`src/rtl/pseudo_sensor_pkg.sv`:
```
// Shared defaults, FSM states and beat tag for the core-side frame reader.
package pseudo_sensor_pkg;
  localparam int PKG_IMG_W      = 640;
  localparam int PKG_IMG_H      = 480;
  localparam int PKG_ADDR_WIDTH = 19;

  typedef enum logic [1:0] {
    IDLE,
    RUN,
    DRAIN
  } state_e;

  typedef struct packed {
    logic sof;
    logic eol;
    logic eof;
  } beat_tag_t;

  localparam int TAG_W = $bits(beat_tag_t);
endpackage

```
`src/rtl/stream_return_fifo.sv`:
```
// First-word-fall-through FIFO holding returned pixels with their beat tags.
// Push when full and pop when empty are ignored; the reader's issue budget keeps both from happening.
module stream_return_fifo #(
  parameter int WIDTH = 11,
  parameter int DEPTH = 4,
  localparam int CNT_W = $clog2(DEPTH + 1),
  localparam int PTR_W = (DEPTH > 1) ? $clog2(DEPTH) : 1
) (
  input  logic             clk_i,
  input  logic             rst_ni,
  input  logic             push_i,
  input  logic [WIDTH-1:0] push_dat_i,
  input  logic             pop_i,
  output logic             head_vld_o,
  output logic [WIDTH-1:0] head_dat_o,
  output logic [CNT_W-1:0] count_o
);
  logic [WIDTH-1:0] mem_q [DEPTH];
  logic [PTR_W-1:0] wr_ptr_q, wr_ptr_d, rd_ptr_q, rd_ptr_d;
  logic [CNT_W-1:0] count_q, count_d;
  logic             do_push, do_pop;

  assign do_push = push_i && (count_q != CNT_W'(DEPTH));
  assign do_pop  = pop_i && (count_q != '0);

  always_comb begin
    wr_ptr_d = wr_ptr_q;
    rd_ptr_d = rd_ptr_q;
    count_d  = count_q;
    if (do_push) wr_ptr_d = (wr_ptr_q == PTR_W'(DEPTH - 1)) ? '0 : wr_ptr_q + PTR_W'(1);
    if (do_pop)  rd_ptr_d = (rd_ptr_q == PTR_W'(DEPTH - 1)) ? '0 : rd_ptr_q + PTR_W'(1);
    if (do_push && !do_pop)      count_d = count_q + CNT_W'(1);
    else if (!do_push && do_pop) count_d = count_q - CNT_W'(1);
  end

  always_ff @(posedge clk_i or negedge rst_ni) begin
    if (!rst_ni) begin
      wr_ptr_q <= '0;
      rd_ptr_q <= '0;
      count_q  <= '0;
    end else begin
      wr_ptr_q <= wr_ptr_d;
      rd_ptr_q <= rd_ptr_d;
      count_q  <= count_d;
    end
  end

  // Storage needs no reset: the head is only observed while count is non-zero.
  always_ff @(posedge clk_i) begin
    if (do_push) mem_q[wr_ptr_q] <= push_dat_i;
  end

  assign head_vld_o = (count_q != '0);
  assign head_dat_o = mem_q[rd_ptr_q];
  assign count_o    = count_q;
endmodule

```
`src/rtl/core_frame_reader.sv`:
```
// Walks a decimated ROI of the readable frame bank on each swap pulse and streams it out
// with sof/eol/eof markers; reads are only issued while the return FIFO can absorb them.
module core_frame_reader
  import pseudo_sensor_pkg::*;
#(
  parameter int ADDR_WIDTH = PKG_ADDR_WIDTH,
  parameter int DATA_WIDTH = 8,
  parameter int IMG_W      = PKG_IMG_W,
  parameter int IMG_H      = PKG_IMG_H,
  parameter int OUT_W      = 28,
  parameter int OUT_H      = 28,
  parameter int X0         = 250,
  parameter int Y0         = 170,
  parameter int STEP       = 5,
  parameter int RD_LAT     = 2,
  parameter int FIFO_DEPTH = 4
) (
  input  logic                  c_clk,
  input  logic                  arst_c_n,
  input  logic                  swap_c,
  input  logic [3:0]            image_num_c,
  output logic [ADDR_WIDTH-1:0] addr_c,
  input  logic [DATA_WIDTH-1:0] dout_c,
  output logic                  m_valid,
  input  logic                  m_ready,
  output logic [DATA_WIDTH-1:0] m_data,
  output logic                  m_sof,
  output logic                  m_eol,
  output logic                  m_eof,
  output logic [3:0]            m_image_num,
  output logic                  busy,
  output logic                  overrun
);
  localparam int CNT_W = $clog2(FIFO_DEPTH + 1);
  localparam int COL_W = $clog2(OUT_W + 1);
  localparam int ROW_W = $clog2(OUT_H + 1);
  localparam int FW    = TAG_W + DATA_WIDTH;
  localparam logic [ADDR_WIDTH-1:0] ROW_START = ADDR_WIDTH'(Y0 * IMG_W + X0);
  localparam logic [ADDR_WIDTH-1:0] COL_INC   = ADDR_WIDTH'(STEP);
  localparam logic [ADDR_WIDTH-1:0] ROW_INC   = ADDR_WIDTH'(STEP * IMG_W);
  localparam logic [COL_W-1:0]      COL_LAST  = COL_W'(OUT_W - 1);
  localparam logic [ROW_W-1:0]      ROW_LAST  = ROW_W'(OUT_H - 1);

  if (X0 + (OUT_W - 1) * STEP >= IMG_W) begin : g_bad_roi_x
    $error("ROI exceeds frame width");
  end
  if (Y0 + (OUT_H - 1) * STEP >= IMG_H) begin : g_bad_roi_y
    $error("ROI exceeds frame height");
  end
  if (FIFO_DEPTH < RD_LAT + 2) begin : g_bad_depth
    $error("FIFO_DEPTH must be at least RD_LAT+2");
  end

  state_e                state_q, state_d;
  logic [ADDR_WIDTH-1:0] addr_q, addr_d, row_base_q, row_base_d;
  logic [COL_W-1:0]      col_q, col_d;
  logic [ROW_W-1:0]      row_q, row_d;
  logic [3:0]            img_q, img_d;
  logic                  overrun_q, overrun_d;
  logic [RD_LAT-1:0]     pipe_vld_q;
  beat_tag_t             pipe_tag_q [RD_LAT];

  logic [CNT_W-1:0]      inflight, fifo_count;
  logic [CNT_W:0]        budget_used;
  logic                  issue, last_col, last_row, pop, fifo_vld;
  beat_tag_t             iss_tag, head_tag;
  logic [DATA_WIDTH-1:0] head_data;
  logic [FW-1:0]         fifo_head;

  always_comb begin
    inflight = '0;
    for (int i = 0; i < RD_LAT; i++) inflight = inflight + CNT_W'(pipe_vld_q[i]);
  end

  // Budget counts the FIFO before this cycle's pop, so it is conservative by one slot at most.
  assign budget_used = {1'b0, fifo_count} + {1'b0, inflight};
  assign issue       = (state_q == RUN) && (budget_used < (CNT_W + 1)'(FIFO_DEPTH));
  assign last_col    = (col_q == COL_LAST);
  assign last_row    = (row_q == ROW_LAST);
  assign iss_tag     = '{sof: (col_q == '0) && (row_q == '0), eol: last_col, eof: last_col && last_row};
  assign pop         = fifo_vld && m_ready;

  always_comb begin
    state_d    = state_q;
    addr_d     = addr_q;
    row_base_d = row_base_q;
    col_d      = col_q;
    row_d      = row_q;
    img_d      = img_q;
    overrun_d  = swap_c && (state_q != IDLE);
    case (state_q)
      IDLE: begin
        if (swap_c) begin
          state_d    = RUN;
          img_d      = image_num_c;
          row_base_d = ROW_START;
          addr_d     = ROW_START;
          col_d      = '0;
          row_d      = '0;
        end
      end
      RUN: begin
        if (issue) begin
          if (!last_col) begin
            addr_d = addr_q + COL_INC;
            col_d  = col_q + COL_W'(1);
          end else if (last_row) begin
            state_d = DRAIN;
          end else begin
            row_base_d = row_base_q + ROW_INC;
            addr_d     = row_base_q + ROW_INC;
            col_d      = '0;
            row_d      = row_q + ROW_W'(1);
          end
        end
      end
      DRAIN: begin
        if ((inflight == '0) &&
            ((fifo_count == '0) || ((fifo_count == CNT_W'(1)) && pop))) begin
          state_d = IDLE;
        end
      end
      default: state_d = IDLE;
    endcase
  end

  always_ff @(posedge c_clk or negedge arst_c_n) begin
    if (!arst_c_n) begin
      state_q    <= IDLE;
      addr_q     <= '0;
      row_base_q <= '0;
      col_q      <= '0;
      row_q      <= '0;
      img_q      <= '0;
      overrun_q  <= 1'b0;
      pipe_vld_q <= '0;
      for (int i = 0; i < RD_LAT; i++) pipe_tag_q[i] <= '0;
    end else begin
      state_q    <= state_d;
      addr_q     <= addr_d;
      row_base_q <= row_base_d;
      col_q      <= col_d;
      row_q      <= row_d;
      img_q      <= img_d;
      overrun_q  <= overrun_d;
      pipe_vld_q[0] <= issue;
      pipe_tag_q[0] <= iss_tag;
      for (int i = 1; i < RD_LAT; i++) begin
        pipe_vld_q[i] <= pipe_vld_q[i-1];
        pipe_tag_q[i] <= pipe_tag_q[i-1];
      end
    end
  end

  stream_return_fifo #(
    .WIDTH (FW),
    .DEPTH (FIFO_DEPTH)
  ) u_ret_fifo (
    .clk_i      (c_clk),
    .rst_ni     (arst_c_n),
    .push_i     (pipe_vld_q[RD_LAT-1]),
    .push_dat_i ({pipe_tag_q[RD_LAT-1], dout_c}),
    .pop_i      (pop),
    .head_vld_o (fifo_vld),
    .head_dat_o (fifo_head),
    .count_o    (fifo_count)
  );

  assign {head_tag, head_data} = fifo_head;

  assign addr_c      = addr_q;
  assign m_valid     = fifo_vld;
  assign m_data      = fifo_vld ? head_data : '0;
  assign m_sof       = fifo_vld && head_tag.sof;
  assign m_eol       = fifo_vld && head_tag.eol;
  assign m_eof       = fifo_vld && head_tag.eof;
  assign m_image_num = img_q;
  assign busy        = (state_q != IDLE);
  assign overrun     = overrun_q;
endmodule

```
`config.mk`:
```
export PLATFORM = asap7
export DESIGN_NAME = core_frame_reader
export DESIGN_NICKNAME = d
export VERILOG_FILES = /design/src/rtl/pseudo_sensor_pkg.sv /design/src/rtl/stream_return_fifo.sv /design/src/rtl/core_frame_reader.sv
export SDC_FILE = /design/constraint.sdc
export NUM_CORES = 1
export LEC_CHECK = 0
export BUFFER_PORTS_ARGS = -buffer_cell BUFx2_ASAP7_75t_R
export CAP_MARGIN = 30
export CORE_MARGIN = 1.2
export CORE_UTILIZATION = 60
export CORNER = TC
export CTS_BUF_LIST = BUFx8_ASAP7_75t_R BUFx16f_ASAP7_75t_R
export DETAILED_ROUTE_END_ITERATION = 10
export PLACE_DENSITY = 0.79
export SLEW_MARGIN = 0
export SYNTH_ARGS = -nofsm -noshare
export SYNTH_HDL_FRONTEND = slang
export SYNTH_HIERARCHICAL = 1
export SYNTH_MINIMUM_KEEP_SIZE = 0
export SYNTH_SLANG_ARGS = --single-unit
```
`constraint.sdc`:
```
# times in ps, capacitances in fF
create_clock -name c_clk -period 410 [get_ports c_clk]
set_input_delay 61.5 -clock c_clk [delete_from_list [all_inputs] [get_ports c_clk]]
set_output_delay 61.5 -clock c_clk [all_outputs]
set_load 5 [all_outputs]
```
==> flow_metrics.py, run 1 <==
metrics = {
    "synthesis": {
        "synth-seq-cells": 108,
        "async_reset_ff_share_pct": 59.26,
        "syn-cell-area_um2": 86.65,
        "avgSynthCellArea_um2": 0.1371,
        "synthFlopType": "DFFASRHQNx1_ASAP7_75t_R",
        "post_synth_num_cell_types": 45,
        "yosysWarningCount": 33,
        "postSynthCellCount": 632,
        "yosys-top-cells-area": "DFFASRHQNx1_ASAP7_75t_R (28%), DFFHQNx1_ASAP7_75t_R (15%), NAND2x1_ASAP7_75t_R (5.6%), OA21x2_ASAP7_75t_R (5.5%), AO21x1_ASAP7_75t_R (4.3%)",
        "seq_area_frac_synth_pct": 42.81,
        "synthDominantCellAreaShare_pct": 28.00,
        "post-synth-top-area-cell": "DFFASRHQNx1_ASAP7_75t_R",
    },
    "grt": {
        "gr_overflow_total": 0,
        "grt_pass1_vias": 5425,
        "grt_use_total_pct": 9.362,
        "grt_start_max_net_pins": 65,
        "grt_first_pass_wirelength_mm": 2.604,
    },
    "pwr": {
        "p_per_area_nw_per_um2": 19420,
        "power.share.clock_pct": 12.7,
        "power.combinational.fraction_pct": 52.6,
        "power_report.internal_total_w": 0.001081,
        "total_power_w": 0.001844,
        "p_leak_nw": 72.01,
        "sw_frac_of_total_pct": 41.34,
        "sequential_group_share_of_total_power_pct": 34.7,
        "switching_power_w": 0.0007621,
        "vdd_ir_drop_max_uv": 8585,
    },
    "die": {
        "pin_count": 53,
        "fp.dieArea_um2": 207.9,
        "initial_utilization_pct": 62.54,
        "fp.dieW_um": 14.42,
        "design.core.area_um2": 138.6,
        "fp-row-count": 43,
        "die_h_um": 14.42,
    },
    "cts": {
        "cts_tree": "built",
        "cts_made_buffers": 9,
        "clock_tree.htree_level_count": 3,
        "post_cts_hold_buffer_count": 0,
        "cts_num_sinks": 108,
        "cts_setup_buffers": 0,
        "cts-root-buf": "BUFx8_ASAP7_75t_R",
        "worst_setup_hold_path_clk_slew_ps": 21,
        "clk_latency_ps": 57,
        "clock_tree.buffer_depth": 2,
        "cts.repair.resized": 0,
    },
    "timing": {
        "finalHoldViolations": 0,
        "layout_min_cycle_time_ps": 364.8,
        "finalSetupViolCount": 0,
        "max_slew.worst_pin.slew_ps": 207.6,
        "final.hold.worst_slack_ps": 25.59,
        "maxSlewViolCount": 0,
        "setup_tns_ps": 0,
        "final.period_utilization_pct": 88.97,
        "maximum_clock_frequency_mhz": 2742,
        "finClkSkew_ps": 4.439,
        "grt_setup_unrepaired": "no",
        "timing.slew.headroom_pct": 35.11,
    },
    "min_path": {
        "min_path_type": "primary input to flop",
        "timing.hold.worst_endpoint": "m_image_num[2]",
        "timing.hold.worst_path_depth": 2,
        "hold_start": "image_num_c[2]",
    },
    "job": {
        "cap_viol_max_count": 0,
    },
    "layout": {
        "nets": 739,
        "syn_to_final_growth_pct": 9.557,
        "postLayoutCoreUtil_pct": 68.52,
        "post_route_cells_drive_above_1_share_pct": 32.14,
        "layoutNonFillerInstCount": 814,
        "insertedDiodeCount": 0,
    },
    "worst_setup_path": {
        "crit_arrival_ps": 303,
        "path_cells": "INVx1, AO21x1, AND2x2, BUFx2",
        "cp-start-kind": "flop",
        "worstPathRequired_ps": 349,
        "slowest_stage": "DFFASRHQNx1_ASAP7_75t_R",
        "setup.worst_path.end_class": "output pin",
        "crit_path_max_incr_delay_ps": 98,
        "reg2reg_to": "addr_c[11]",
        "critical_path.reg2reg.startpoint": "addr_c[0]",
        "worst-path-max-fanout": 13,
        "timing.reg2reg.setup_slack_ps": 51,
        "worstSetupPathType": "flop to output pin",
        "count_of_cells_along_the_worst_register_to_register_path": 6,
    },
    "run_status": {
        "outcome": "finished, final reports clean",
    },
    "drt": {
        "drc": 0,
        "drt-wirelength-per-cell_um": 1.948,
        "detail_route.wirelength_mm": 1.586,
        "drt_pre_antenna_iters": 3,
        "route.detailed.vias_per_inst": 7.402,
        "drt_first_iter_violations": 113,
        "remaining_antenna_violation_count": 0,
        "total_vias_in_the_final_route": 6025,
    },
    "place": {
        "routability_cong": 0.5671,
        "dp_hpwl_mm": 1.130,
        "numPlacedInstances": 798,
        "port_buffers": 52,
    },
}
-- Yosys cell counts (3+ instances only) --
cell / count
AND2x2_ASAP7_75t_R: 37
AO21x1_ASAP7_75t_R: 43
AND4x1_ASAP7_75t_R: 7
AOI22x1_ASAP7_75t_R: 3
OAI22x1_ASAP7_75t_R: 12
OAI21x1_ASAP7_75t_R: 16
DFFHQNx1_ASAP7_75t_R: 44
NAND2x1_ASAP7_75t_R: 55
BUFx6f_ASAP7_75t_R: 12
BUFx3_ASAP7_75t_R: 8
INVx2_ASAP7_75t_R: 3
OA211x2_ASAP7_75t_R: 32
AO21x2_ASAP7_75t_R: 13
OR5x1_ASAP7_75t_R: 6
AO32x1_ASAP7_75t_R: 5
AOI211x1_ASAP7_75t_R: 3
OR4x1_ASAP7_75t_R: 10
OR3x1_ASAP7_75t_R: 24
DFFASRHQNx1_ASAP7_75t_R: 64
BUFx2_ASAP7_75t_R: 23
NOR2x1_ASAP7_75t_R: 21
XNOR2x2_ASAP7_75t_R: 8
OR2x2_ASAP7_75t_R: 4
AOI21x1_ASAP7_75t_R: 17
AND3x1_ASAP7_75t_R: 25
OA21x2_ASAP7_75t_R: 47
INVx1_ASAP7_75t_R: 68
-- layout by cell type, fill, tap and decap left out, types with 2 or more instances in the layout --
cell,synthesis,final
INVx1_ASAP7_75t_R,68,68
NAND3x1_ASAP7_75t_R,2,2
DFFASRHQNx1_ASAP7_75t_R,64,64
DFFHQNx1_ASAP7_75t_R,44,44
AO21x1_ASAP7_75t_R,43,43
XNOR2x2_ASAP7_75t_R,8,8
AOI211x1_ASAP7_75t_R,3,3
OAI22x1_ASAP7_75t_R,12,12
TIEHIx1_ASAP7_75t_R,2,64
AND2x2_ASAP7_75t_R,37,37
OR4x1_ASAP7_75t_R,10,10
AND4x1_ASAP7_75t_R,7,7
OR3x1_ASAP7_75t_R,24,24
AOI22x1_ASAP7_75t_R,3,3
OAI21x1_ASAP7_75t_R,16,16
BUFx3_ASAP7_75t_R,8,11
OA21x2_ASAP7_75t_R,47,47
OR2x2_ASAP7_75t_R,4,4
AND3x1_ASAP7_75t_R,25,25
XOR2x2_ASAP7_75t_R,2,2
NOR2x1_ASAP7_75t_R,21,21
INVx2_ASAP7_75t_R,3,3
BUFx2_ASAP7_75t_R,23,52
OA211x2_ASAP7_75t_R,32,32
OR5x1_ASAP7_75t_R,6,6
NOR3x1_ASAP7_75t_R,2,2
INVx3_ASAP7_75t_R,0,2
BUFx16f_ASAP7_75t_R,0,2
BUFx8_ASAP7_75t_R,0,11
AO32x1_ASAP7_75t_R,5,5
AO21x2_ASAP7_75t_R,13,13
NAND2x1_ASAP7_75t_R,55,55
AOI21x1_ASAP7_75t_R,17,17
-- area by class of cell --
class | count | area (um2)
inverter | 71 | 3.149
multi-input combinational | 406 | 41.82
sequential | 108 | 37.09
fill | 741 | 43.62
tap | 86 | 2.508
clock buffer | 13 | 2.566
clock inverter | 3 | 0.2479
tie | 64 | 2.799
timing repair buffer | 63 | 4.753
-- cell families after synthesis --
family | share of synthesized area (%)
and+or+nand+nor | 21.00
DFF | 42.81
buffers and inverters | 8.834
adders and majority gates | 0.1514
other | 0.1010
AOI/OAI and AO/OA | 25.05
xor gates and xnor gates | 2.053
-- worst max path at each step --
stage / endpoint / slack [ps] / cells after the start / start
after floorplan: addr_c[11] / 72 / 7 / addr_c[1]
after global placement: addr_c[11] / 60 / 6 / addr_c[1]
after detailed placement: addr_c[11] / 54 / 6 / addr_c[1]
after CTS: m_eof / 42 / 5 / u_ret_fifo/rd_ptr_q[0]
after global routing: m_eol / 30 / 4 / u_ret_fifo/rd_ptr_q[1]
final: m_eol / 45 / 4 / u_ret_fifo/rd_ptr_q[1]
-- through the flow --
step                      setup WS [ps]  instance area, um2
after floorplan                   72.50               89.36
after global placement            59.81               92.12
after detailed placement          54.11               92.12
after CTS                         41.91               94.93
after global routing              30.38               94.93
final                             45.24               94.93
-- routing by layer --
layer	up-vias	wire length [um]	track usage, %
M1	2272	-	-
M2	3330	596	22.69
M3	389	783	18.16
M4	34	177	3.113
M5	0	29	1.830
M6	0	0	0
M7	-	0	0
-- worst max-delay path: cells and delay by family (launching register included) --
kind	cells	cell delay, ps
buffers and inverters	2	88
AND/OR/NAND/NOR	1	20
AO/OA/AOI/OAI	1	38
flip-flops	1	98
-- sequential cells by signal, indices dropped and copies added (netlist names) --
| name | flops |
|---|---|
| addr_c | 19 |
| col_q | 5 |
| m_image_num | 4 |
| overrun | 1 |
| pipe_tag_q | 6 |
| pipe_vld_q | 2 |
| row_base_q | 13 |
| row_q | 5 |
| state_q | 2 |
| u_ret_fifo/count_o | 3 |
| u_ret_fifo/mem_q | 44 |
| u_ret_fifo/rd_ptr_q | 2 |
| u_ret_fifo/wr_ptr_q | 2 |
-- power groups by stage --
stage	clock, W	sequential [W]	combinational [W]
floorplan	0	0.000603	0.000921
global placement	0	0.000645	0.000954
detailed placement	0	0.000650	0.000968
CTS	0.000235	0.000640	0.000971
global route	0.000244	0.000650	0.00101
finish	0.000234	0.000640	0.000970
No activity file was read; power rests on OpenSTA's default activity.
==> run 2: changes to the inputs <==
--- a/config.mk
+++ b/config.mk
@@ -12,7 +12,7 @@
 export CORNER = TC
 export CTS_BUF_LIST = BUFx8_ASAP7_75t_R BUFx16f_ASAP7_75t_R
 export DETAILED_ROUTE_END_ITERATION = 10
-export PLACE_DENSITY = 0.79
+export PLACE_DENSITY_LB_ADDON = 0.25
 export SLEW_MARGIN = 0
 export SYNTH_ARGS = -nofsm -noshare
 export SYNTH_HDL_FRONTEND = slang
==> flow_metrics.py, run 2 (synthesis gave the netlist of run 1 again) <==
metrics = {
    "worst_setup_path": {
        "worstSetupPathType": "flop to output pin",
        "cp-start-kind": "flop",
        "setup.worst_path.end_class": "output pin",
        "reg2reg_to": "addr_c[1]",
        "crit_arrival_ps": 301,
        "timing.reg2reg.setup_slack_ps": 48,
        "worst-path-max-fanout": 13,
        "critical_path.reg2reg.startpoint": "col_q[2]",
        "worstPathRequired_ps": 349,
        "crit_family": "flip-flops",
        "slowest_stage": "DFFASRHQNx1_ASAP7_75t_R",
        "count_of_cells_along_the_worst_register_to_register_path": 8,
        "crit_path_max_incr_delay_ps": 98,
        "timing.critical_path.buf_inv": 2,
        "path_cells": "INVx1, AO21x1, AND2x2, BUFx2",
    },
    "cts": {
        "clock_tree.htree_level_count": 3,
        "cts_num_sinks": 108,
        "cts_setup_buffers": 0,
        "post_cts_hold_buffer_count": 0,
        "cts-root-buf": "BUFx8_ASAP7_75t_R",
        "clk_latency_ps": 57,
        "cts_made_buffers": 9,
        "cts_tree": "built",
        "cts.repair.resized": 0,
        "worst_setup_hold_path_clk_slew_ps": 20,
        "clock_tree.buffer_depth": 2,
    },
    "pwr": {
        "vdd_ir_drop_max_uv": 8801,
        "p_leak_nw": 71.89,
        "p_per_area_nw_per_um2": 19310,
    },
    "layout": {
        "syn_to_final_growth_pct": 9.490,
        "layout.cells.most_common": "INVx1_ASAP7_75t_R",
        "nets": 741,
        "insertedDiodeCount": 0,
        "num-fill-cells": 695,
        "multi_input_comb_area_um2": 41.82,
        "postLayoutCoreUtil_pct": 68.47,
        "largest_register_ffs": 44,
        "post_route_cells_drive_above_1_share_pct": 32.19,
        "seqCellArea_um2": 37.09,
        "max_flop_register": "u_ret_fifo/mem_q",
        "mostFrequentLayoutCells": "INVx1_ASAP7_75t_R (69), DFFASRHQNx1_ASAP7_75t_R (64), TIEHIx1_ASAP7_75t_R (64), NAND2x1_ASAP7_75t_R (55), BUFx2_ASAP7_75t_R (52)",
    },
    "timing": {
        "final.hold.worst_slack_ps": 26.95,
        "timing.slew.headroom_pct": 31.25,
        "postLayoutSetupSlackWorst_ps": 48.00,
        "final.period_utilization_pct": 88.29,
        "finalHoldViolations": 0,
        "maxSlewViolCount": 0,
        "finalSetupViolCount": 0,
        "finClkSkew_ps": 4.114,
        "max_slew.worst_pin.slew_ps": 220.0,
        "layout_min_cycle_time_ps": 362.0,
        "grt_setup_unrepaired": "no",
        "maximum_clock_frequency_mhz": 2762,
        "setup_tns_ps": 0,
    },
    "die": {
        "fp-row-count": 43,
        "die_h_um": 14.42,
        "design.core.area_um2": 138.6,
        "fp.dieW_um": 14.42,
        "initial_utilization_pct": 62.54,
        "pin_count": 53,
        "fp.dieArea_um2": 207.9,
    },
    "drt": {
        "detail_route.wirelength_mm": 1.559,
        "remaining_antenna_violation_count": 0,
        "drc": 0,
        "drt_first_iter_violations": 151,
        "drt_pre_antenna_iters": 4,
        "route.detailed.vias_per_inst": 7.313,
        "total_vias_in_the_final_route": 5967,
        "drt-wirelength-per-cell_um": 1.911,
    },
    "place": {
        "preCtsSetupSlack_ps": 56.35,
        "routability_cong": 0.5711,
        "port_buffers": 52,
        "dp_hpwl_mm": 1.099,
    },
    "min_path": {
        "timing.hold.worst_endpoint": "m_image_num[3]",
        "timing.hold.worst_path_depth": 2,
        "min_path_type": "primary input to flop",
        "hold_start": "image_num_c[3]",
    },
    "grt": {
        "gr_overflow_total": 0,
        "grt_first_pass_wirelength_mm": 2.602,
        "grt_start_max_net_pins": 65,
        "grt_pass1_vias": 5540,
        "grt_use_total_pct": 9.324,
    },
    "run_status": {
        "outcome": "finished, final reports clean",
    },
    "job": {
        "cap_viol_max_count": 0,
    },
}
[run 2: cell types whose count changed in the layout (fill, tap and decap cells not counted), sizes merged]
cell and change:
INV +2
[run 2: layout make-up]
class                      count  area share (%)
clock buffer                  11           2.336
tie                           64           2.951
timing repair buffer          65           5.194
tap                           86           2.643
inverter                      71           3.320
multi-input combinational    406           44.08
clock inverter                 5          0.3842
sequential                   108           39.10
[run 2: report_power, final]
group | total (W) | internal [W] | switching (W)
registers | 0.000640 | 0.000501 | 0.000138
logic | 0.000972 | 0.000454 | 0.000518
clock network | 0.000220 | 0.000113 | 0.000107
[run 2: worst max path at each step]
stage | start | end | slack, ps | depth (start not counted)
global placement | addr_c[1] | addr_c[11] | 60 | 6
finish | u_ret_fifo/rd_ptr_q[1] | m_eol | 48 | 4
floorplan | addr_c[1] | addr_c[11] | 72 | 7
global route | u_ret_fifo/rd_ptr_q[1] | m_eof | 33 | 4
detailed placement | addr_c[1] | addr_c[11] | 56 | 6
CTS | u_ret_fifo/rd_ptr_q[1] | m_eol | 45 | 4
[run 2: stage by stage]
stage | power, W | std cells | area [um2]
6_report | 0.001832 | 816 | 94.87
5_1_grt | 0.001895 | 816 | 94.87
4_1_cts | 0.001834 | 816 | 94.87
3_5_place_dp | 0.001618 | 800 | 92.29
3_3_place_gp | 0.001600 | 800 | 92.29
2_1_floorplan | 0.001525 | 694 | 89.36
[run 2: metal layers]
metal | track usage (%) | up-vias | wire [um]
M1 | - | 2276 | -
M2 | 23.10 | 3249 | 603
M3 | 17.83 | 412 | 746
M4 | 2.943 | 30 | 182
M5 | 1.791 | 0 | 26
M6 | 0 | 0 | 0
M7 | 0 | - | 0
==> run 3: changes to the inputs <==
--- a/config.mk
+++ b/config.mk
@@ -5,6 +5,7 @@
 export SDC_FILE = /design/constraint.sdc
 export NUM_CORES = 1
 export LEC_CHECK = 0
+export ABC_AREA = 1
 export BUFFER_PORTS_ARGS = -buffer_cell BUFx2_ASAP7_75t_R
 export CAP_MARGIN = 30
 export CORE_MARGIN = 1.2
==> flow_metrics.py, run 3 <==
metrics = {
    "cts": {
        "cts-root-buf": "BUFx8_ASAP7_75t_R",
        "cts_setup_buffers": 0,
        "cts_num_sinks": 108,
        "clock_tree.buffer_depth": 2,
        "clock_tree.htree_level_count": 3,
        "cts.repair.resized": 0,
        "cts_made_buffers": 9,
        "cts_tree": "built",
        "worst_setup_hold_path_clk_slew_ps": 20,
        "clk_latency_ps": 57,
        "post_cts_hold_buffer_count": 0,
    },
    "drt": {
        "detail_route.wirelength_mm": 1.683,
        "total_vias_in_the_final_route": 6278,
        "route.detailed.vias_per_inst": 6.824,
        "drc": 0,
        "drt_first_iter_violations": 167,
        "remaining_antenna_violation_count": 0,
        "drt-wirelength-per-cell_um": 1.829,
        "drt_pre_antenna_iters": 4,
    },
    "layout": {
        "insertedDiodeCount": 0,
        "post_route_cells_drive_above_1_share_pct": 18.55,
        "syn_to_final_growth_pct": 10.25,
        "postLayoutCoreUtil_pct": 68.57,
        "nets": 841,
        "largest_register_ffs": 44,
        "max_flop_register": "u_ret_fifo/mem_q",
        "mostFrequentLayoutCells": "OAI21x1_ASAP7_75t_R (132), INVx1_ASAP7_75t_R (122), AO21x1_ASAP7_75t_R (71), NAND2x1_ASAP7_75t_R (69)",
        "layout.cells.most_common": "OAI21x1_ASAP7_75t_R",
    },
    "grt": {
        "grt_pass1_vias": 5914,
        "grt_start_max_net_pins": 43,
        "grt_first_pass_wirelength_mm": 2.810,
        "gr_overflow_total": 0,
        "grt_use_total_pct": 9.479,
    },
    "timing": {
        "final.period_utilization_pct": 91.31,
        "timing.slew.headroom_pct": 49.19,
        "finClkSkew_ps": 4.358,
        "final.hold.worst_slack_ps": 14.17,
        "grt_setup_unrepaired": "no",
        "maxSlewViolCount": 0,
        "finalSetupViolCount": 0,
        "maximum_clock_frequency_mhz": 2671,
        "setup_tns_ps": 0,
        "finalHoldViolations": 0,
        "layout_min_cycle_time_ps": 374.4,
        "max_slew.worst_pin.slew_ps": 162.6,
    },
    "synthesis": {
        "async_reset_ff_share_pct": 59.26,
        "yosys-top-cells-area": "DFFASRHQNx1_ASAP7_75t_R (26%), OAI21x1_ASAP7_75t_R (16%), DFFHQNx1_ASAP7_75t_R (14%), AO21x1_ASAP7_75t_R (6.6%), NAND2x1_ASAP7_75t_R (6.4%)",
        "post_synth_most_frequent_cells": "OAI21x1_ASAP7_75t_R (132), INVx1_ASAP7_75t_R (122), AO21x1_ASAP7_75t_R (71)",
        "yosysMostFrequentCell": "OAI21x1_ASAP7_75t_R",
        "seq_area_frac_synth_pct": 39.52,
        "yosysWarningCount": 33,
        "postSynthCellCount": 722,
        "post_synth_num_cell_types": 33,
        "synthFlopType": "DFFASRHQNx1_ASAP7_75t_R",
        "syn-cell-area_um2": 93.85,
        "synthDominantCellAreaShare_pct": 25.85,
        "synth-seq-cells": 108,
        "post-synth-top-area-cell": "DFFASRHQNx1_ASAP7_75t_R",
        "avgSynthCellArea_um2": 0.1300,
    },
    "die": {
        "fp.dieArea_um2": 222.2,
        "initial_utilization_pct": 62.19,
        "fp-row-count": 45,
        "design.core.area_um2": 150.9,
        "fp.dieW_um": 14.91,
        "die_h_um": 14.91,
        "pin_count": 53,
    },
    "pwr": {
        "p_per_area_nw_per_um2": 18590,
        "vdd_ir_drop_max_uv": 5868,
        "p_leak_nw": 74.48,
    },
    "worst_setup_path": {
        "worstPathRequired_ps": 349,
        "slowest_stage": "INVx1_ASAP7_75t_R",
        "crit_arrival_ps": 313,
        "cp-start-kind": "flop",
        "worst-path-max-fanout": 22,
        "critical-path-top-cell-by-count": "AO21x1_ASAP7_75t_R",
        "setup.worst_path.end_class": "output pin",
        "worstSetupPathType": "flop to output pin",
        "crit_family": "buffers and inverters",
        "crit_path_max_incr_delay_ps": 65,
        "path_cells": "INVx1, AO21x1, AO21x1, NAND2x1, AND2x2, BUFx2",
        "timing.critical_path.buf_inv": 2,
    },
    "job": {
        "cap_viol_max_count": 0,
    },
    "place": {
        "port_buffers": 52,
        "dp_hpwl_mm": 1.227,
        "routability_cong": 0.5550,
    },
    "run_status": {
        "outcome": "finished, final reports clean",
    },
    "min_path": {
        "min_path_type": "primary input to asynchronous set/reset pin",
    },
}
==> run 3: cell count changes after synthesis, sizes merged, moves of 13 or more <==
| cell | previous run | this run |
|---|---|---|
| BUF | 45 | 32 |
| NOR2 | 21 | 53 |
| INV | 71 | 132 |
| OAI21 | 16 | 132 |
| OR3 | 24 | 6 |
| XOR2 | 2 | 22 |
| AO21 | 56 | 71 |
| NAND2 | 56 | 72 |
| OA211 | 32 | 0 |
| AND3 | 26 | 10 |
| OA21 | 47 | 10 |
==> run 3: cells by family after synthesis <==
kind of cell	Yosys count	share of synthesized area [%]
buffers and inverters	164	10.04
DFF	108	39.52
AOI/OAI and AO/OA	247	28.52
xor gates and xnor gates	23	3.930
and+or+nand+nor	178	17.90
other	2	0.09321
==> run 3: report_power, final <==
part / internal [W] / leakage, nW / switching, W / total (W)
sequential: 0.000480 / 21.0 / 0.000106 / 0.000586
clock: 0.000101 / 3.43 / 0.000117 / 0.000218
combinational: 0.000432 / 50.0 / 0.000687 / 0.00112
==> run 3: layer usage <==
layer  up-vias  wire length [um]  track usage (%)
M7           -                 0                0
M6           0                 0                0
M5           0                39            2.440
M4          41               188            1.957
M3         365               822            18.20
M2        3440               633            23.65
M1        2432                 -                -
==> run 3: area by class of cell <==
cell class	instances	area, um2
Multi-Input combinational cell	448	47.25
Inverter	132	5.992
Sequential cell	108	37.09
Clock inverter	6	1.035
Clock buffer	10	1.895
Timing Repair Buffer	62	4.782
Fill cell	771	47.43
Tie cell	64	2.799
Tap cell	90	2.624
==> run 3: final timing paths <==
path / startpoint / end / slack [ps] / depth (start not counted)
worst max register to register: state_q[1] / row_q[0] / 47 / 7
worst min-delay path: arst_c_n / addr_c[15] / 14 / 1
worst max-delay path: u_ret_fifo/rd_ptr_q[0] / m_sof / 36 / 6
worst min register to register: pipe_tag_q[4] / pipe_tag_q[1] / 45 / 1
min in group c_clk: image_num_c[0] / m_image_num[0] / 26 / 2
max in group asynchronous: arst_c_n / row_base_q[5] / 277 / 2
==> run 3: through the flow <==
stage	area (um2)	instances	total power, W	worst slack (ps)
global placement	100.5	904	0.001697	58.47
floorplan	96.56	784	0.001592	88.96
detailed placement	100.5	904	0.001716	49.64
CTS	103.5	920	0.001928	34.30
finish	103.5	920	0.001924	35.62
global route	103.5	920	0.001997	22.86
